This design was run with modified .lib files in place of the original ASAP7 PDK's. Gate delays, capacitances and power were changed (see the excerpt below), so these are not the results of the original ASAP7. The PDK's .lef, .gds and wire RC files are unchanged.

[src/rtl/sign_gen_pkg.sv]
// Shared class codes, LFSR constants and output-state type for the
// class-directed signed sample generator.
package sign_gen_pkg;

  // Class codes are {positive_flag, negative_flag}.
  localparam logic [1:0] CLS_ZERO = 2'b00;
  localparam logic [1:0] CLS_NEG  = 2'b01;
  localparam logic [1:0] CLS_POS  = 2'b10;
  localparam logic [1:0] CLS_ILL  = 2'b11;

  localparam logic [15:0] LFSR_TAPS    = 16'hB400;
  localparam logic [15:0] DEFAULT_SEED = 16'hACE1;

  typedef enum logic {
    EMPTY = 1'b0,
    FULL  = 1'b1
  } out_state_t;

endpackage

[src/rtl/sign_value_gen_lfsr16.sv]
// 16-bit Galois LFSR magnitude source; advances one step when step is high.
module lfsr16
  import sign_gen_pkg::*;
#(
  parameter logic [15:0] SEED = DEFAULT_SEED
) (
  input  logic        clk,
  input  logic        rst,
  input  logic        step,
  output logic [15:0] value
);

  // An all-zero state would lock the LFSR, so a zero seed becomes 1.
  localparam logic [15:0] RESET_VALUE = (SEED == 16'h0000) ? 16'h0001 : SEED;

  always_ff @(posedge clk or posedge rst) begin
    if (rst) begin
      value <= RESET_VALUE;
    end else if (step) begin
      value <= (value >> 1) ^ (value[0] ? LFSR_TAPS : 16'h0000);
    end
  end

endmodule

[src/rtl/sign_value_gen.sv]
// Emits a WIDTH-bit two's-complement sample of the requested sign class
// through a one-entry registered output with per-class saturating counters.
module sign_value_gen
  import sign_gen_pkg::*;
#(
  parameter int          WIDTH = 16,
  parameter logic [15:0] SEED  = DEFAULT_SEED,
  parameter int          CNT_W = 16
) (
  input  logic             clk,
  input  logic             rst,
  input  logic             req_valid,
  output logic             req_ready,
  input  logic             req_pos,
  input  logic             req_neg,
  output logic             out_valid,
  input  logic             out_ready,
  output logic [WIDTH-1:0] out_data,
  output logic             err_illegal,
  output logic [CNT_W-1:0] pos_count,
  output logic [CNT_W-1:0] neg_count,
  output logic [CNT_W-1:0] zero_count
);

  // Handshake: a transfer happens on a rising edge where valid && ready.
  // req_ready depends only on the output register state and out_ready.

  out_state_t       state, state_next;
  logic [15:0]      lfsr_value;
  logic [1:0]       cls;
  logic             accept, legal_acc, load, lfsr_step;
  logic [WIDTH-2:0] mag;
  logic [WIDTH-1:0] sample;
  logic             unused_bits;

  assign cls       = {req_pos, req_neg};
  assign req_ready = (state == EMPTY) || out_ready;
  assign accept    = req_valid && req_ready;
  assign legal_acc = accept && (cls != CLS_ILL);
  assign lfsr_step = accept && ((cls == CLS_POS) || (cls == CLS_NEG));
  assign out_valid = (state == FULL);

  assign mag         = lfsr_value[WIDTH-2:0];
  assign unused_bits = ^lfsr_value[15:WIDTH-1];

  lfsr16 #(.SEED(SEED)) u_lfsr (
    .clk   (clk),
    .rst   (rst),
    .step  (lfsr_step),
    .value (lfsr_value)
  );

  always_comb begin
    sample = '0;
    case (cls)
      // A zero magnitude is not positive, so it is nudged to 1.
      CLS_POS: sample = (mag == '0) ? WIDTH'(1) : {1'b0, mag};
      CLS_NEG: sample = {1'b1, mag};
      default: sample = '0;
    endcase
  end

  always_comb begin
    state_next = state;
    load       = 1'b0;
    case (state)
      EMPTY: begin
        if (legal_acc) begin
          state_next = FULL;
          load       = 1'b1;
        end
      end
      FULL: begin
        if (legal_acc) begin
          load = 1'b1;
        end else if (out_ready) begin
          state_next = EMPTY;
        end
      end
      default: state_next = EMPTY;
    endcase
  end

  always_ff @(posedge clk or posedge rst) begin
    if (rst) begin
      state       <= EMPTY;
      out_data    <= '0;
      err_illegal <= 1'b0;
    end else begin
      state <= state_next;
      if (load) begin
        out_data <= sample;
      end
      if (accept && (cls == CLS_ILL)) begin
        err_illegal <= 1'b1;
      end
    end
  end

  always_ff @(posedge clk or posedge rst) begin
    if (rst) begin
      pos_count  <= '0;
      neg_count  <= '0;
      zero_count <= '0;
    end else if (legal_acc) begin
      if (cls == CLS_POS && pos_count != '1) pos_count <= pos_count + CNT_W'(1);
      if (cls == CLS_NEG && neg_count != '1) neg_count <= neg_count + CNT_W'(1);
      if (cls == CLS_ZERO && zero_count != '1) zero_count <= zero_count + CNT_W'(1);
    end
  end

endmodule

[config.mk]
export PLATFORM = asap7
export DESIGN_NAME = sign_value_gen
export DESIGN_NICKNAME = d
export VERILOG_FILES = /design/src/rtl/sign_gen_pkg.sv /design/src/rtl/sign_value_gen_lfsr16.sv /design/src/rtl/sign_value_gen.sv
export SDC_FILE = /design/constraint.sdc
export NUM_CORES = 1
export LEC_CHECK = 0
export BC_NLDM_LIB_FILES = /design/modified/asap7sc7p5t_AO_RVT_FF_nldm_211120.lib /design/modified/asap7sc7p5t_INVBUF_RVT_FF_nldm_220122.lib /design/modified/asap7sc7p5t_OA_RVT_FF_nldm_211120.lib /design/modified/asap7sc7p5t_SIMPLE_RVT_FF_nldm_211120.lib /design/modified/asap7sc7p5t_SEQ_RVT_FF_nldm_220123.lib
export BUFFER_PORTS_ARGS = -buffer_cell BUFx4_ASAP7_75t_R
export CAP_MARGIN = 40
export CORE_MARGIN = 1
export CORE_UTILIZATION = 52
export CORNER = BC
export DETAILED_ROUTE_END_ITERATION = 10
export PLACE_DENSITY = 0.82
export RECOVER_POWER = 100
export SYNTH_ARGS = -nofsm -noshare
export SYNTH_HDL_FRONTEND = slang
export SYNTH_SLANG_ARGS = --single-unit
[constraint.sdc]
# times in ps, capacitances in fF
create_clock -name clk -period 690 [get_ports clk]
set_input_delay 103.5 -clock clk [delete_from_list [all_inputs] [get_ports clk]]
set_output_delay 103.5 -clock clk [all_outputs]
set_load 5 [all_outputs]
[asap7_excerpts/config.mk]
# Some lines of asap7/config.mk
# The design's config.mk overrides what is set with ?=.
export DONT_USE_CELLS          = *x1p*_ASAP7* *xp*_ASAP7*
export DONT_USE_CELLS          += SDF* ICG*
export IO_PLACER_H             ?= M4
export IO_PLACER_V             ?= M5
export MIN_ROUTING_LAYER       ?= M2
export MIN_CLK_ROUTING_LAYER   ?= M4
export MAX_ROUTING_LAYER       ?= M7
[asap7_excerpts/tech.lef]
# Some lines of asap7/lef/asap7_tech_1x_201209.lef
LAYER M2
  TYPE ROUTING ;
  DIRECTION HORIZONTAL ;
  WIDTH 0.018 ;
  PITCH 0.045 0.036 ;
END M2
LAYER M3
  TYPE ROUTING ;
  DIRECTION VERTICAL ;
  PITCH 0.036 ;
  WIDTH 0.018 ;
END M3
LAYER M4
  TYPE ROUTING ;
  DIRECTION HORIZONTAL ;
  PITCH 0.048 ;
  WIDTH 0.024 ;
END M4
LAYER M5
  TYPE ROUTING ;
  DIRECTION VERTICAL ;
  PITCH 0.048 ;
  WIDTH 0.024 ;
END M5
LAYER M6
  TYPE ROUTING ;
  DIRECTION HORIZONTAL ;
  PITCH 0.064 ;
  WIDTH 0.032 ;
END M6
LAYER M7
  TYPE ROUTING ;
  DIRECTION VERTICAL ;
  PITCH 0.064 ;
  WIDTH 0.032 ;
  TYPE ROUTING ;
  DIRECTION VERTICAL ;
END M7
# Some lines of asap7/lef/asap7sc7p5t_28_R_1x_220121a.lef
SITE asap7sc7p5t
  CLASS CORE ;
  SIZE 0.054 BY 0.270 ;
END asap7sc7p5t
[asap7_excerpts/setRC.tcl]
# Some lines of asap7/setRC.tcl
# kohm/um and fF/um, for estimates until the routed wires are extracted.
set_layer_rc -layer M2 -resistance 4.62311E-02 -capacitance 1.84542E-01
set_layer_rc -layer M3 -resistance 3.63251E-02 -capacitance 1.53955E-01
set_layer_rc -layer M4 -resistance 2.03083E-02 -capacitance 1.89434E-01
set_layer_rc -layer M5 -resistance 1.93005E-02 -capacitance 1.71593E-01
set_layer_rc -layer M6 -resistance 1.18619E-02 -capacitance 1.76146E-01
set_layer_rc -layer M7 -resistance 1.25311E-02 -capacitance 1.47030E-01
set_wire_rc -signal -resistance 3.23151E-02 -capacitance 1.73323E-01
set_wire_rc -clock -resistance 5.13971E-02 -capacitance 1.44549E-01
[asap7_excerpts/modified/cells.lib]
/* modified .lib: these are not the original PDK's values */
/* Excerpt of the modified library that the flow read. It holds, for a selection of cell families,
   the type with the most total area after synthesis of run 1. Some cells of the worst setup path
   after synthesis of run 1 are included. Delay tables are given for some arcs of that path, cut to
   the rows and columns near its slews and loads. The other tables are samples, cut to their first
   index points. All files have the units and conditions of the first. Other cells, attributes and
   tables are omitted. */
/* /design/modified/asap7sc7p5t_AO_RVT_FF_nldm_211120.lib (modified) */
library (asap7sc7p5t_AO_RVT_FF_nldm_211120) {
  delay_model : table_lookup;
  capacitive_load_unit (1,ff);
  leakage_power_unit : "1pW";
  time_unit : "1ps";
  voltage_unit : "1V";
  nom_voltage : 0.77;
  lu_table_template (delay_template_7x7_x1) {
    variable_1 : input_net_transition;
    variable_2 : total_output_net_capacitance;
  }
  cell (AOI21x1_ASAP7_75t_R) {
    area : 0.11664;
    leakage_power () {
      value : 44.4359;
    }
    pin (Y) {
      direction : output;
      function : "(!A1 * !B) + (!A2 * !B)";
      timing () {
        related_pin : "A1";
        timing_sense : negative_unate;
        timing_type : combinational;
        cell_rise (delay_template_7x7_x1) {
          index_1 ("5, 10");
          index_2 ("0.36, 0.72");
          values ( \
            "4.23738, 4.9731", \
            "4.90493, 5.72283" \
          );
        }
      }
    }
    pin (A1) {
      direction : input;
      capacitance : 1.30178;
    }
    pin (A2) {
      direction : input;
      capacitance : 1.14426;
    }
    pin (B) {
      direction : input;
      capacitance : 1.3037;
    }
  }
}
/* /design/modified/asap7sc7p5t_INVBUF_RVT_FF_nldm_220122.lib (modified) */
library (asap7sc7p5t_INVBUF_RVT_FF_nldm_211120) {
  lu_table_template (delay_template_7x7_x1) {
    variable_1 : input_net_transition;
    variable_2 : total_output_net_capacitance;
  }
  power_lut_template (power_template_7x7_x1) {
    variable_1 : input_transition_time;
    variable_2 : total_output_net_capacitance;
  }
  cell (BUFx2_ASAP7_75t_R) {
    area : 0.0729;
    leakage_power () {
      value : 71.3225;
    }
    pin (Y) {
      direction : output;
      function : "A";
      timing () {
        related_pin : "A";
        timing_sense : positive_unate;
        timing_type : combinational;
        cell_rise (delay_template_7x7_x1) {
          index_1 ("5, 10, 20");
          index_2 ("1.44, 2.88, 5.76");
          values ( \
            "9.23976, 10.905, 13.8578", \
            "10.35, 12.011, 14.9656", \
            "12.3175, 13.9681, 16.9152" \
          );
        }
      }
    }
    pin (A) {
      direction : input;
      capacitance : 0.790548;
    }
  }
  cell (INVx1_ASAP7_75t_R) {
    area : 0.04374;
    leakage_power () {
      value : 13.0465;
    }
    pin (Y) {
      direction : output;
      function : "!A";
      timing () {
        related_pin : "A";
        timing_sense : negative_unate;
        timing_type : combinational;
        cell_rise (delay_template_7x7_x1) {
          index_1 ("5, 10");
          index_2 ("0.72, 1.44, 2.88");
          values ( \
            "4.58177, 6.32393, 9.73535", \
            "5.88563, 7.80744, 11.2035" \
          );
        }
      }
      internal_power () {
        related_pin : "A";
        rise_power (power_template_7x7_x1) {
          index_1 ("5, 10, 20");
          index_2 ("0.72, 1.44, 2.88");
          values ( \
            "0.188898, 0.194547, 0.199183", \
            "0.181876, 0.185276, 0.188718", \
            "0.184329, 0.185658, 0.186766" \
          );
        }
      }
    }
    pin (A) {
      direction : input;
      capacitance : 0.929854;
    }
  }
}
/* /design/modified/asap7sc7p5t_OA_RVT_FF_nldm_211120.lib (modified) */
library (asap7sc7p5t_OA_RVT_FF_nldm_211120) {
  lu_table_template (delay_template_7x7_x1) {
    variable_1 : input_net_transition;
    variable_2 : total_output_net_capacitance;
  }
  cell (OAI22x1_ASAP7_75t_R) {
    area : 0.1458;
    leakage_power () {
      value : 60.039;
    }
    pin (Y) {
      direction : output;
      function : "(!A1 * !A2) + (!B1 * !B2)";
      timing () {
        related_pin : "A1";
        timing_sense : negative_unate;
        timing_type : combinational;
        cell_rise (delay_template_7x7_x1) {
          index_1 ("5, 10, 20");
          index_2 ("0.72, 1.44");
          values ( \
            "5.19028, 6.57715", \
            "5.95677, 7.33957", \
            "7.07868, 8.71325" \
          );
        }
      }
    }
    pin (A1) {
      direction : input;
      capacitance : 1.78448;
    }
    pin (A2) {
      direction : input;
      capacitance : 1.98943;
    }
    pin (B1) {
      direction : input;
      capacitance : 1.64554;
    }
    pin (B2) {
      direction : input;
      capacitance : 1.8614;
    }
  }
}
/* /design/modified/asap7sc7p5t_SIMPLE_RVT_FF_nldm_211120.lib (modified) */
library (asap7sc7p5t_SIMPLE_RVT_FF_nldm_250407) {
  lu_table_template (delay_template_7x7) {
    variable_1 : input_net_transition;
    variable_2 : total_output_net_capacitance;
  }
  power_lut_template (power_template_7x7) {
    variable_1 : input_transition_time;
    variable_2 : total_output_net_capacitance;
  }
  cell (AND3x1_ASAP7_75t_R) {
    area : 0.08748;
    cell_leakage_power : 27.0826;
    leakage_power () {
      value : 27.0826;
    }
    pin (Y) {
      direction : output;
      function : "(A * B * C)";
      timing () {
        related_pin : "A";
        timing_sense : positive_unate;
        timing_type : combinational;
        cell_rise (delay_template_7x7) {
          index_1 ("5, 10, 20");
          index_2 ("0.72, 1.44");
          values ( \
            "8.49823, 9.87941", \
            "9.17573, 10.5492", \
            "10.5187, 11.8994" \
          );
        }
      }
    }
    pin (A) {
      direction : input;
      capacitance : 0.705588;
    }
    pin (B) {
      direction : input;
      capacitance : 0.661443;
    }
    pin (C) {
      direction : input;
      capacitance : 0.69705;
    }
  }
  cell (NAND2x1_ASAP7_75t_R) {
    area : 0.08748;
    cell_leakage_power : 42.3532;
    leakage_power () {
      value : 42.3532;
    }
    pin (Y) {
      direction : output;
      function : "(!A) + (!B)";
      timing () {
        related_pin : "A";
        timing_sense : negative_unate;
        timing_type : combinational;
        cell_rise (delay_template_7x7) {
          index_1 ("5, 10, 20");
          index_2 ("0.72, 1.44, 2.88");
          values ( \
            "7.44474, 9.36691, 13.1033", \
            "9.01822, 10.9519, 14.7137", \
            "11.8025, 14.1033, 18.0134" \
          );
        }
      }
    }
    pin (A) {
      direction : input;
      capacitance : 1.14372;
    }
    pin (B) {
      direction : input;
      capacitance : 1.14538;
    }
  }
  cell (NOR2x1_ASAP7_75t_R) {
    area : 0.08748;
    cell_leakage_power : 21.1015;
    leakage_power () {
      value : 21.1015;
    }
    pin (Y) {
      direction : output;
      function : "(!A * !B)";
      timing () {
        related_pin : "A";
        timing_sense : negative_unate;
        timing_type : combinational;
        cell_rise (delay_template_7x7) {
          index_1 ("5, 10");
          index_2 ("0.72, 1.44");
          values ( \
            "3.63815, 4.65107", \
            "4.29164, 5.33689" \
          );
        }
      }
    }
    pin (A) {
      direction : input;
      capacitance : 1.14391;
    }
    pin (B) {
      direction : input;
      capacitance : 1.1594;
    }
  }
  cell (OR2x2_ASAP7_75t_R) {
    area : 0.08748;
    pin (Y) {
      direction : output;
      function : "(A) + (B)";
      timing () {
        related_pin : "B";
        timing_sense : positive_unate;
        timing_type : combinational;
        cell_fall (delay_template_7x7) {
          index_1 ("5, 10");
          index_2 ("5.76, 11.52, 23.04");
          values ( \
            "14.1199, 18.5939, 27.0472", \
            "15.0455, 19.5207, 27.9792" \
          );
        }
      }
    }
    pin (A) {
      direction : input;
      capacitance : 0.602825;
    }
    pin (B) {
      direction : input;
      capacitance : 0.600644;
    }
  }
  cell (OR3x1_ASAP7_75t_R) {
    area : 0.08748;
    cell_leakage_power : 29.8507;
    leakage_power () {
      value : 29.8507;
    }
    pin (Y) {
      direction : output;
      function : "(A) + (B) + (C)";
    }
    pin (A) {
      direction : input;
      capacitance : 0.68638;
    }
    pin (B) {
      direction : input;
      capacitance : 0.643846;
    }
    pin (C) {
      direction : input;
      capacitance : 0.678581;
    }
  }
  cell (TIEHIx1_ASAP7_75t_R) {
    area : 0.04374;
    cell_leakage_power : 0.423775;
    leakage_power () {
      value : 0.423775;
    }
    pin (H) {
      direction : output;
      function : "1";
    }
  }
  cell (XNOR2x2_ASAP7_75t_R) {
    area : 0.16038;
    cell_leakage_power : 66.377;
    leakage_power () {
      value : 66.377;
    }
    pin (Y) {
      direction : output;
      function : "(A * B) + (!A * !B)";
      timing () {
        related_pin : "A";
        timing_sense : non_unate;
        timing_type : combinational;
        cell_rise (delay_template_7x7) {
          index_1 ("5, 10, 20");
          index_2 ("1.44, 2.88");
          values ( \
            "10.575, 11.7314", \
            "11.1643, 12.3234", \
            "12.1956, 13.3532" \
          );
        }
      }
      internal_power () {
        related_pin : "B";
        rise_power (power_template_7x7) {
          index_1 ("5, 10, 20");
          index_2 ("1.44, 2.88");
          values ( \
            "1.03782, 1.0542", \
            "1.02791, 1.0433", \
            "1.0219, 1.0376" \
          );
        }
      }
    }
    pin (A) {
      direction : input;
      capacitance : 1.09306;
    }
    pin (B) {
      direction : input;
      capacitance : 1.02448;
    }
  }
}
/* /design/modified/asap7sc7p5t_SEQ_RVT_FF_nldm_220123.lib (modified) */
library (asap7sc7p5t_SEQ_RVT_FF_nldm_220123) {
  lu_table_template (delay_template_7x7) {
    variable_1 : input_net_transition;
    variable_2 : total_output_net_capacitance;
  }
  power_lut_template (passive_power_template_7x1) {
    variable_1 : input_transition_time;
  }
  cell (DFFASRHQNx1_ASAP7_75t_R) {
    area : 0.37908;
    leakage_power () {
      value : 165.884;
    }
    pin (QN) {
      direction : output;
      function : "IQN";
      timing () {
        related_pin : "CLK";
        timing_sense : non_unate;
        timing_type : rising_edge;
        cell_rise (delay_template_7x7) {
          index_1 ("5, 10, 20");
          index_2 ("0.72, 1.44");
          values ( \
            "30.294, 33.1902", \
            "31.5364, 34.4408", \
            "33.7568, 36.6615" \
          );
        }
      }
    }
    pin (CLK) {
      direction : input;
      capacitance : 0.679255;
      internal_power () {
        when : "(!D * !RESETN * !SETN * !QN)";
        rise_power (passive_power_template_7x1) {
          index_1 ("5, 10");
          values ( \
            "0.371295, 0.365923" \
          );
        }
      }
    }
    pin (D) {
      direction : input;
      capacitance : 0.841629;
    }
    pin (RESETN) {
      direction : input;
      capacitance : 1.08393;
    }
    pin (SETN) {
      direction : input;
      capacitance : 1.57202;
    }
    ff (IQN,IQNN) {
      clear : "!SETN";
      clocked_on : "CLK";
      next_state : "!D";
      preset : "!RESETN";
    }
  }
}
Results with the modified .lib:
After elaboration in Yosys (flattened, before gate mapping)

Cells that the tools add are included.

Bits in registers: 82
Latch bits: 0
Bits in writable memories: 0
ROM bits: 0
Input bits: 6
Output and inout bits: 67
Word-level logic and storage cells: 40
Memories kept: 0

$add $sub $neg: 3
Multiply operators: 0
Divide/modulo/power cells: 0
Order comparisons: 0
Eq/ne operators: 7
Shift operators: 0
Multiplexer cells: 7
Bitwise gates (word level): 2
Reduce and logical (&&, ||, !) cells: 14

Operators with widths:

| kind                                                            | count |
|---|---|
| 16-bit by 1-bit adder with 16-bit output, second input constant | 3 |
| 16-bit != test, second input constant                           | 3 |
| 16-bit one-hot mux with 2 select lines                          | 1 |
| 16-bit two-way mux                                              | 1 |
| 15-bit by 16-bit bitwise XOR with 16-bit output                 | 1 |
| 15-bit logical NOT                                              | 1 |
| 15-bit two-way mux                                              | 1 |
| 1-bit logical AND                                               | 7 |
| 2-bit AND reduction                                             | 3 |
| 2-bit == test, second input constant                            | 2 |
| 1-bit two-way mux                                               | 3 |
| 2-bit by 1-bit == test with 1-bit output, second input constant | 1 |
| 2-bit logical NOT                                               | 1 |
| 1-bit logical OR                                                | 2 |
| 2-bit != test, second input constant                            | 1 |
| 1-bit one-hot mux with 2 select lines                           | 1 |
| 1-bit NOT                                                       | 1 |

Longest topological paths before layout

Gate-level depths: netlist of run 1.

Depth in word-level cells: 6
Mapped depth: 6
Depth with buffers taken out: 5

Modules after synthesis

A second synthesis of run 1 with hierarchy kept.

Cell total of the unflattened synthesis: 379
Area, all modules: 57.999 um^2

Modules (own cells, without submodules):

| module         | instances | cells an instance | area each (um^2) | seq. area each (um^2) |
|---|---|---|---|---|
| sign_value_gen | 1         | 307               | 47.254           | 25.019 |
| lfsr16         | 1         | 72                | 10.745           | 6.065 |

Worst setup path before layout of run 1

Ideal clock, no wire load.

Path type: in2out
Start point: input out_ready
End point: output req_ready
Arrival time: 117.0 ps
Setup slack: 469.5 ps
Stages on the path: 1
Path buffers: 0
Cell sequence: OR2x2

Word-level cells in the longest chain between the ends: 1

Ends and longest elaborated chain:

| what             | RTL line             | text |
|---|---|---|
| from (decl)      | sign_value_gen.sv:17 | `input logic out_ready,` |
| 1-bit logical OR | sign_value_gen.sv:37 | `assign req_ready = (state == EMPTY) \|\| out_ready;` |
| to (decl)        | sign_value_gen.sv:13 | `output logic req_ready,` |

Every way passes these cells.

The excerpt's cells in the synthesized netlist of run 1

Cells by type:

| library cell                  | count | area (um^2) |
|---|---|---|
| DFFASRHQNx1                   | 82    | 31.085 |
| XNOR2x2                       | 28    | 4.491 |
| INVx1                         | 74    | 3.237 |
| OAI22x1                       | 13    | 1.895 |
| AOI21x1                       | 15    | 1.750 |
| OR3x1                         | 20    | 1.750 |
| AND3x1                        | 12    | 1.050 |
| NOR2x1                        | 12    | 1.050 |
| OR2x2                         | 11    | 0.962 |
| NAND2x1                       | 6     | 0.525 |
| BUFx2                         | 6     | 0.437 |
| TIEHIx1                       | 1     | 0.044 |
| types not in the excerpt (16) | 82    | 9.069 |
| total                         | 362   | 57.343 |

Worst setup path after synthesis of run 1, arc by arc

Ideal clock, no wire load.

Path type: in2out
Input arrival: 103.5 ps

Arcs:

| library cell | arc  | edge in and out | input transition (ps) | output load (fF) | cell delay (ps) | output arrival (ps) |
|---|---|---|---|---|---|---|
| OR2x2        | B->Y | fall->fall      | 0.0                   | 6.11             | 13.5            | 117.0 |

Arrival time: 117.0 ps
Required time: 586.5 ps
Setup slack: 469.5 ps

Results with the modified .lib:
==> results.md, run 1 <==
- Status: completed
- Mean Syn Cell Area: 0.158 sq um
- Number of setup buffers added after CTS: 0
- Syn Inst Count: 362
- Achievable frequency: 3400 MHz
- Synth area leaders: DFFASRHQNx1 54%, XNOR2x2 7.8%, INVx1 5.6%
- Placer Congestion: 0.553
- Top post-synthesis cells by count: 82 x DFFASRHQNx1, 74 x INVx1, 28 x XNOR2x2
- Yosys reg bits: 82
- Critical Path RT: 722 ps
- Final net count: 526
- Area leader, netlist: DFFASRHQNx1
- Cts repair resizes: 0
- Clock buffer count from CTS: 9
- WL/cell: 1.62 um
- Cell Pwr Density: 10100 nW/um^2
- Max clock buf depth: 2
- Vias in the first global route: 3663
- Kind of critical path: input pin to async pin
- GR Overflow Total: 0
- Max FO, Critical Path: 36
- Total track usage: 8.28%
- Routed Antenna Nets: 0
- Synth cell types: 28
- Total chip power: 0.721 mW
- Worst min path class: flop to flop
- Final Setup Violations: 0
- Final Critical Period: 294 ps
- Setup WS post-layout: 396 ps
- IO buf count: 72
- Die area: 156 sq um
- Drt first pass iters: 2
- Hold Vio Cnt, Final: 0
- Post-route setup TNS: 0 ps
- CTS Hold Bufs: 0
- Antenna cells: 0
- Die Ht: 12.5 um
- Total number of vias: 3697
- Share of the synthesized area in the top cell type: 54.2%
- Area Growth Syn to Fin: 25.1%
- Residual DRC count: 0
- Static leakage: 23.4 nW
- Critical Path Source Type: input pin
- Finished Layout Cells: 601
- Critical Path AT: 326 ps
- Tcrit/Tclk final: 42.6%
- Latest clock arrival within the worst-skew pair: 39 ps
- Worst-margin pin slew: 267 ps
- Vias/cell: 6.15
- I/O pin count: 73
- RSZ-0062 raised after global routing: no
- Worst Setup End Kind: async pin
- Largest net degree at the start of global routing: 37
- Post-synthesis sequential area ratio: 54.2%
- Synthesized cell area: 57.3 sq um
- Initial Util: 53.6%
- Clk slew on worst S/H paths: 26 ps
- Share of layout cells above drive strength 1: 29.7%
- Slew Limit Fails: 0
- Most common cell in the netlist: DFFASRHQNx1
- DRT Wirelength: 974 um
- Htree depth: 3
- Clock Skew: 5.09 ps
- TritonCTS clock tree: done
- Dpl hpwl: 748 um
- Max-Cap Viols: 0
- Synth Flop Type: DFFASRHQNx1
- Dpl cells: 585
- Count of clock tree sinks: 82
- Max_slew headroom: 16.7%
- First-pass GRT wire length: 1.68 mm
- Hold WS: 33.0 ps
- Core ar.: 107 sq um
- Root Driver: BUFx2
- Ys Warns: 1
- Post-place setup slack: 443 ps
- Initial drt markers: 110
- Share of synthesized flip-flops with an asynchronous set or reset: 100%
- Die width: 12.5 um
- Max VDD drop: 0.00394 V
- Core Rows: 38
==> stage by stage <==
| step | util [%] | area [sq um] |
|---|---|---|
| final | 67.1 | 71.7 |
| after floorplan | - | 60.9 |
| after CTS | 67.6 | 72.3 |
| after detailed placement | 66.0 | 70.6 |
| after global placement | 65.3 | 69.9 |
| after global routing | 67.1 | 71.7 |
==> power breakdown <==
group	leakage [nW]	switching (mW)	internal, mW	total, mW
sequential	8.28	0.0786	0.256	0.334
clock	1.10	0.0788	0.0494	0.128
combinational	14.0	0.146	0.113	0.259
==> worst max-delay path: stages <==
cell and delay [ps]:
BUFx4 12, INVx1 97, BUFx2 44, BUFx2 48
==> sequential cells by signal, summed over array words and instances (netlist names) <==
signal and count:
err_illegal 1, neg_count 16, out_data 16, out_valid 1, pos_count 16, u_lfsr.value 16, zero_count 16
==> final timing paths <==
path                       depth (start not counted)                      from  slack [ps]                          end
max                                                4                       rst         396  u_lfsr.value[6]$_DFFE_PP1P_
min                                                1  out_data[13]$_DFFE_PP0P_          33     out_data[13]$_DFFE_PP0P_
max reg2reg                                        4       out_valid$_DFF_PP0_         514      out_data[6]$_DFFE_PP0P_
min reg2reg                                        1  out_data[13]$_DFFE_PP0P_          33     out_data[13]$_DFFE_PP0P_
max in group clk                                   3                 out_ready         443                    req_ready
min in group asynchronous                          2                       rst         129     pos_count[8]$_DFFE_PP0P_
==> metal layers <==
layer	GRT usage, %	up-vias	wire [um]
M1	-	1409	-
M3	16.9	182	503
M6	0	0	0
M7	0	-	0
M4	3.22	52	85
M2	17.5	2054	339
M5	3.09	0	45
==> final cells by class <==
cell class | instances | area, sq um
tap | 76 | 2.22
multi-input combinational | 196 | 22.2
tie | 82 | 3.59
fill | 558 | 35.2
sequential | 82 | 31.1
clock buffer | 14 | 1.60
inverter | 74 | 3.24
clock inverter | 2 | 0.175
timing repair buffer | 75 | 7.57
==> cells in the final DEF (no fill, tap or decap), types with 6 or more instances in the layout <==
| master | count |
|---|---|
| AND2x2 | 8 |
| AND3x1 | 12 |
| AOI21x1 | 15 |
| BUFx2 | 13 |
| BUFx4 | 72 |
| DFFASRHQNx1 | 82 |
| INVx1 | 74 |
| NAND2x1 | 6 |
| NOR2x1 | 12 |
| OA21x2 | 12 |
| OAI21x1 | 15 |
| OAI22x1 | 13 |
| OR2x2 | 11 |
| OR3x1 | 22 |
| OR4x1 | 16 |
| TIEHIx1 | 82 |
| XNOR2x2 | 28 |
==> cells by family (layout without fill, tap and decap cells) <==
logic type	count (synthesis)	after routing	synth area share [%]
AO/OA/AOI/OAI	61	61	12.7
other	1	82	0.0763
buffers and inverters	83	165	6.86
flip-flops	82	82	54.2
AND/OR/NAND/NOR	101	101	16.6
XOR/XNOR	34	34	9.59
Note: power is estimated with default switching activity, not from simulation.
==> run 2, diff against run 1 <==
--- a/config.mk
+++ b/config.mk
@@ -5,6 +5,7 @@
 export SDC_FILE = /design/constraint.sdc
 export NUM_CORES = 1
 export LEC_CHECK = 0
+export ABC_AREA = 1
 export BC_NLDM_LIB_FILES = /design/modified/asap7sc7p5t_AO_RVT_FF_nldm_211120.lib /design/modified/asap7sc7p5t_INVBUF_RVT_FF_nldm_220122.lib /design/modified/asap7sc7p5t_OA_RVT_FF_nldm_211120.lib /design/modified/asap7sc7p5t_SIMPLE_RVT_FF_nldm_211120.lib /design/modified/asap7sc7p5t_SEQ_RVT_FF_nldm_220123.lib
 export BUFFER_PORTS_ARGS = -buffer_cell BUFx4_ASAP7_75t_R
 export CAP_MARGIN = 40
@@ -12,7 +13,7 @@
 export CORE_UTILIZATION = 52
 export CORNER = BC
 export DETAILED_ROUTE_END_ITERATION = 10
-export PLACE_DENSITY = 0.82
+export PLACE_DENSITY = 0.83
 export RECOVER_POWER = 100
 export SYNTH_ARGS = -nofsm -noshare
 export SYNTH_HDL_FRONTEND = slang
==> constraint.sdc (replaced) <==
# times in ps, capacitances in fF
create_clock -name clk -period 240 [get_ports clk]
set_input_delay 36 -clock clk [delete_from_list [all_inputs] [get_ports clk]]
set_output_delay 36 -clock clk [all_outputs]
set_load 5 [all_outputs]
Results with the modified .lib:
==> run 2 against run 1 <==
  * Routed wire length is 21% higher
  * Sequential share of layout area decreased by 6.1 points
  * Register-to-register slack got worse by 460 ps
  * Critical path type is now flop to flop
==> results.md, run 2 <==
- Status: completed
- Flop pwr share: 36.7%
- Cts repair resizes: 0
- Htree depth: 3
- Commonest cells after routing, fill and taps aside: 114 x INVx1, 82 x DFFASRHQNx1, 82 x TIEHIx1
- Max FO, Critical Path: 17
- Latest clock arrival within the worst-skew pair: 37 ps
- Worst Min Path Start: req_valid
- Vias in the first global route: 4350
- Synth Flop Type: DFFASRHQNx1
- Number of setup buffers added after CTS: 0
- Design Area, Final: 83.5 sq um
- Cell Pwr Density: 27100 nW/um^2
- Tcrit/Tclk final: 78.3%
- Simple-gate share of the synthesized area: 27.9%
- Area Growth Syn to Fin: 19.0%
- Dpl hpwl: 923 um
- CTS Hold Bufs: 0
- DRT Wirelength: 1.18 mm
- Initial drt markers: 87
- Hold Vio Cnt, Final: 0
- Total chip power: 2.26 mW
- Critical Path Source Type: flop
- Final Critical Period: 188 ps
- GR Overflow Total: 0
- Commonest non-fill, non-tap cell in the layout: INVx1
- Die area: 185 sq um
- Max-Cap Viols: 0
- TritonCTS clock tree: done
- Psw: 0.979 mW
- Yosys reg bits: 82
- Count of clock tree sinks: 82
- Share of the synthesized area in the top cell type: 44.3%
- Achievable frequency: 5320 MHz
- Max VDD drop: 0.0112 V
- RSZ-0062 raised after global routing: no
- Synth cell types: 31
- Clock Skew: 3.05 ps
- Int Pwr: 1.28 mW
- Post-layout util: 63.8%
- Final Setup Violations: 0
- Sw frac: 43.3%
- Synthesized cell area: 70.2 sq um
- Worst-margin pin slew: 123 ps
- Share of synthesized flip-flops with an asynchronous set or reset: 100%
- Root Driver: BUFx4
- Worst r2r src: out_valid$_DFF_PP0_
- IO buf count: 72
- Largest net degree at the start of global routing: 30
- Final net count: 673
- Total track usage: 8.24%
- Die width: 13.6 um
- Clk slew on worst S/H paths: 17 ps
- Vias/cell: 5.89
- Drt first pass iters: 3
- Comb pwr share: 46.8%
- Post-route setup TNS: 0 ps
- Routed Antenna Nets: 0
- Clock buffer count from CTS: 9
- Adder-Cell Fraction of Synth Area: 0%
- Area leader, netlist: DFFASRHQNx1
- R2R Setup Slk: 52 ps
- Antenna cells: 0
- Critical Path AT: 213 ps
- Worst min path class: input pin to flop
- Post-place instance area: 82.7 sq um
- Total number of vias: 4454
- Placer Congestion: 0.560
- First-pass GRT wire length: 1.96 mm
- Residual DRC count: 0
- Xor-xnor portion of the synthesized cell area: 9.43%
- Initial Util: 53.6%
- Most common cell in the netlist: INVx1
- Syn Inst Count: 509
- Core ar.: 131 sq um
- Max clock buf depth: 2
- Max_slew headroom: 61.5%
- Core Rows: 42
- Critical Path RT: 265 ps
- Largest family of logic cells by synthesized area: simple AND/OR/NAND/NOR gates
- Post-synthesis compound-gate area fraction: 8.10%
- Slew Limit Fails: 0
- Post-synthesis sequential area ratio: 44.3%
- Share of layout cells above drive strength 1: 30.2%
- WL/cell: 1.56 um
- Worst Setup SP: out_valid$_DFF_PP0_
- Kind of critical path: flop to flop
- Die Ht: 13.6 um
- Hold WS: 10.0 ps
- Clock Power Share: 16.5%
- I/O pin count: 73
- Worst Setup End Kind: flop
- Synth area leaders: DFFASRHQNx1 44%, NOR2x1 8.2%, XOR2x2 7.5%
- Mean Syn Cell Area: 0.138 sq um
- Static leakage: 26.2 nW
- Top post-synthesis cells by count: 109 x INVx1, 82 x DFFASRHQNx1, 66 x NOR2x1
- Ys Warns: 1
[run 2: per-stage QoR]
step	setup WS, ps	std cells
global route	43.2	756
floorplan	72.8	590
detailed placement	74.0	740
finish	52.1	756
global placement	76.8	740
CTS	77.4	756
[run 2: power groups by stage]
stage	Combinational [mW]	Sequential, mW	Clock (mW)
6_report	1.06	0.828	0.374
3_3_place_gp	1.08	0.838	0
5_1_grt	1.10	0.839	0.395
3_5_place_dp	1.09	0.842	0
4_1_cts	1.09	0.829	0.380
2_1_floorplan	0.875	0.823	0
[run 2: kinds of logic (layout without fill, tap and decap cells)]
kind of cell | after synthesis | count (layout)
other | 1 | 82
and+or+nand+nor | 194 | 194
xor gates and xnor gates | 41 | 41
AOI/OAI and AO/OA | 54 | 54
DFF | 82 | 82
buffers and inverters | 137 | 219
[run 2: cell type report]
type | count | area [sq um]
multi-input cells | 289 | 31.1
well taps | 84 | 2.45
inverters | 127 | 5.80
tie cells | 82 | 3.59
clock buffers | 13 | 1.57
clock inverters | 3 | 0.248
fillers | 695 | 47.5
repair buffers | 76 | 7.65
flip-flops and latches | 82 | 31.1
[run 2: worst max-delay path: stages (launching register included)]
cell         delay [ps]
DFFASRHQNx1          43
NOR2x2                7
NOR2x1               20
NAND2x1              41
NOR2x2               13
NOR2x1               23
AND2x4               10
NOR2x1                5
INVx3                 4
[run 2: metal layers]
metal / routed length (um) / track usage, % / up-vias
M1: - / - / 1751
M3: 605 / 17.3 / 228
M5: 45 / 3.36 / 0
M6: 0 / 0 / 0
M7: 0 / 0 / -
M2: 413 / 16.9 / 2425
M4: 111 / 2.86 / 50
[run 2: path summary, 6_finish.rpt]
check,end,depth (start not counted)
max in group asynchronous,pos_count[10]$_DFFE_PP0P_,4
min reg2reg,zero_count[15]$_DFFE_PP0P_,1
min,out_valid$_DFF_PP0_,2
min in group asynchronous,neg_count[10]$_DFFE_PP0P_,2
max reg2reg,pos_count[1]$_DFFE_PP0P_,8
max,pos_count[1]$_DFFE_PP0P_,8
==> run 3, diff against run 2 <==
--- a/config.mk
+++ b/config.mk
@@ -5,7 +5,7 @@
 export SDC_FILE = /design/constraint.sdc
 export NUM_CORES = 1
 export LEC_CHECK = 0
-export ABC_AREA = 1
+export ABC_AREA = 0
 export BC_NLDM_LIB_FILES = /design/modified/asap7sc7p5t_AO_RVT_FF_nldm_211120.lib /design/modified/asap7sc7p5t_INVBUF_RVT_FF_nldm_220122.lib /design/modified/asap7sc7p5t_OA_RVT_FF_nldm_211120.lib /design/modified/asap7sc7p5t_SIMPLE_RVT_FF_nldm_211120.lib /design/modified/asap7sc7p5t_SEQ_RVT_FF_nldm_220123.lib
 export BUFFER_PORTS_ARGS = -buffer_cell BUFx4_ASAP7_75t_R
 export CAP_MARGIN = 40
@@ -13,7 +13,7 @@
 export CORE_UTILIZATION = 52
 export CORNER = BC
 export DETAILED_ROUTE_END_ITERATION = 10
-export PLACE_DENSITY = 0.83
+export PLACE_DENSITY = 0.82
 export RECOVER_POWER = 100
 export SYNTH_ARGS = -nofsm -noshare
 export SYNTH_HDL_FRONTEND = slang
==> constraint.sdc (replaced) <==
# times in ps, capacitances in fF
create_clock -name clk -period 175 [get_ports clk]
set_input_delay 26.25 -clock clk [delete_from_list [all_inputs] [get_ports clk]]
set_output_delay 26.25 -clock clk [all_outputs]
set_load 5 [all_outputs]
Results with the modified .lib:
==> run 3 against run 2 <==
  * Clock power rose by 38%
  * Power up 27%
  * Worst setup slack worse by 34 ps
  * Die area decreased by 16%
  * Final cell count shrank 19%
  * Final area is 13% lower
  * Sequential power grew 56%
  * First-iteration DRC count down 25%
  * Register-to-register slack got worse by 34 ps
  * Global-route usage up 0.18 points
  * Critical endpoint is now pos_count[14]$_DFFE_PP0P_
  * Combinational power is essentially flat
==> results.md, run 3 (synthesis results as in run 1) <==
- Status: completed
- Root Driver: BUFx2
- RSZ-0062 raised after global routing: no
- Final Setup Violations: 0
- Critical Path RT: 203 ps
- Critical Path Source Type: flop
- # fillers: 552
- Worst Setup End Kind: flop
- Critical Path AT: 184 ps
- Number of setup buffers added after CTS: 0
- GR Overflow Total: 0
- Largest net degree at the start of global routing: 41
- Max VDD drop: 0.0144 V
- Max-Cap Viols: 0
- Core ar.: 107 sq um
- Area Growth Syn to Fin: 26.5%
- Post-place instance area: 70.7 sq um
- Slew Limit Fails: 0
- Multi-input gate area: 22.2 sq um
- Residual DRC count: 0
- Antenna cells: 0
- Clock Skew: 3.71 ps
- Dpl hpwl: 787 um
- Placer Congestion: 0.570
- Total number of vias: 3771
- Routed Antenna Nets: 0
- Hold WS: 2.82 ps
- Flop pwr share: 44.8%
- Clock Power Share: 17.9%
- Initial Util: 53.6%
- Post-route setup TNS: 0 ps
- Max_slew headroom: 57.9%
- Die width: 12.5 um
- Htree depth: 3
- Final Critical Period: 157 ps
- Psw: 1.20 mW
- Tcrit/Tclk final: 89.6%
- IO buf count: 72
- Worst min path class: input pin to flop
- Commonest cells after routing, fill and taps aside: 82 x DFFASRHQNx1, 82 x TIEHIx1, 74 x INVx1
- Design Area, Final: 72.5 sq um
- Core Rows: 38
- Initial drt markers: 65
- DRT Wirelength: 1.00 mm
- Sw frac: 41.8%
- Static leakage: 23.9 nW
- Total track usage: 8.41%
- Vias/cell: 6.17
- Max clock buf depth: 2
- Comb pwr share: 37.3%
- First-pass GRT wire length: 1.69 mm
- Die Ht: 12.5 um
- Post-layout util: 67.8%
- Cell Pwr Density: 39700 nW/um^2
- I/O pin count: 73
- WL/cell: 1.64 um
- Latest clock arrival within the worst-skew pair: 38 ps
- Final net count: 536
- Achievable frequency: 6380 MHz
- Hold Vio Cnt, Final: 0
- Worst-margin pin slew: 135 ps
- Clk slew on worst S/H paths: 26 ps
- Count of clock tree sinks: 82
- Die area: 156 sq um
- Drt first pass iters: 3
- Max FO, Critical Path: 5
- FF+latch area: 31.1 sq um
- Total chip power: 2.88 mW
- Int Pwr: 1.68 mW
- Vias in the first global route: 3748
- Share of layout cells above drive strength 1: 31.0%
- TritonCTS clock tree: done
- Clock buffer count from CTS: 9
- Kind of critical path: flop to flop
run 3: cell types whose count changed in the layout (fill, tap and decap cells not counted), moves of 14 or more:
cell     change
NOR2x1      -65
OR4x1       +15
INVx1       -40
AND2x2      -26
OR3x1       +22
AND3x1      -26
AO21x1      -18
BUFx2       +18
XNOR2x2     +23
XOR2x2      -30
OAI21x1     +14
run 3: critical path: stages, from the launching register on:
cell	delay, ps
DFFASRHQNx1	47
OR5x1	25
OR5x1	26
OR3x1	22
OR4x1	20
XNOR2x1	5
run 3: stage by stage:
step / worst slack (ps) / std cells
2_1_floorplan: 17.6 / 443
3_5_place_dp: 25.2 / 592
4_1_cts: 20.2 / 610
5_1_grt: 13.1 / 611
3_3_place_gp: 28.2 / 592
6_report: 18.3 / 611
run 3: worst paths after layout:
path | from | endpoint | slack, ps | cells after the start
max | pos_count[0]$_DFFE_PP0P_ | pos_count[14]$_DFFE_PP0P_ | 18 | 5
min | out_ready | out_valid$_DFF_PP0_ | 3 | 3
max reg2reg | pos_count[0]$_DFFE_PP0P_ | pos_count[14]$_DFFE_PP0P_ | 18 | 5
min reg2reg | out_data[9]$_DFFE_PP0P_ | out_data[9]$_DFFE_PP0P_ | 33 | 1
max in group asynchronous | rst | u_lfsr.value[7]$_DFFE_PP1P_ | 55 | 5
min in group asynchronous | rst | out_data[11]$_DFFE_PP0P_ | 16 | 4
run 3: power groups by stage:
| stage | Sequential [mW] | Clock [mW] | Combinational [mW] |
|---|---|---|---|
| final | 1.29 | 0.516 | 1.07 |
| after global routing | 1.31 | 0.539 | 1.11 |
| after CTS | 1.29 | 0.519 | 1.09 |
| after detailed placement | 1.32 | 0 | 1.09 |
| after global placement | 1.31 | 0 | 1.07 |
| after floorplan | 1.31 | 0 | 0.757 |
run 3: repair_timing:
| action | CTS | global route |
|---|---|---|
| gates resized for setup | 0 | 0 |
| hold buffers | 2 | 1 |
| endpoints found under the hold margin | 5 | 1 |
run 3: final cells by class:
type	instances	share of cell area, %
timing repair buffer	85	11.4
tap	76	3.06
clock buffer	14	2.35
clock inverter	2	0.221
tie	82	4.94
multi-input combinational	196	30.7
inverter	74	4.46
sequential	82	42.9
run 3: per-layer routing:
metal / vias to the layer above / GRT usage, % / wire [um]
M2: 2100 / 17.2 / 339
M3: 192 / 17.7 / 524
M7: - / 0 / 0
M5: 0 / 3.68 / 48
M6: 0 / 0 / 0
M1: 1429 / - / -
M4: 50 / 2.80 / 90
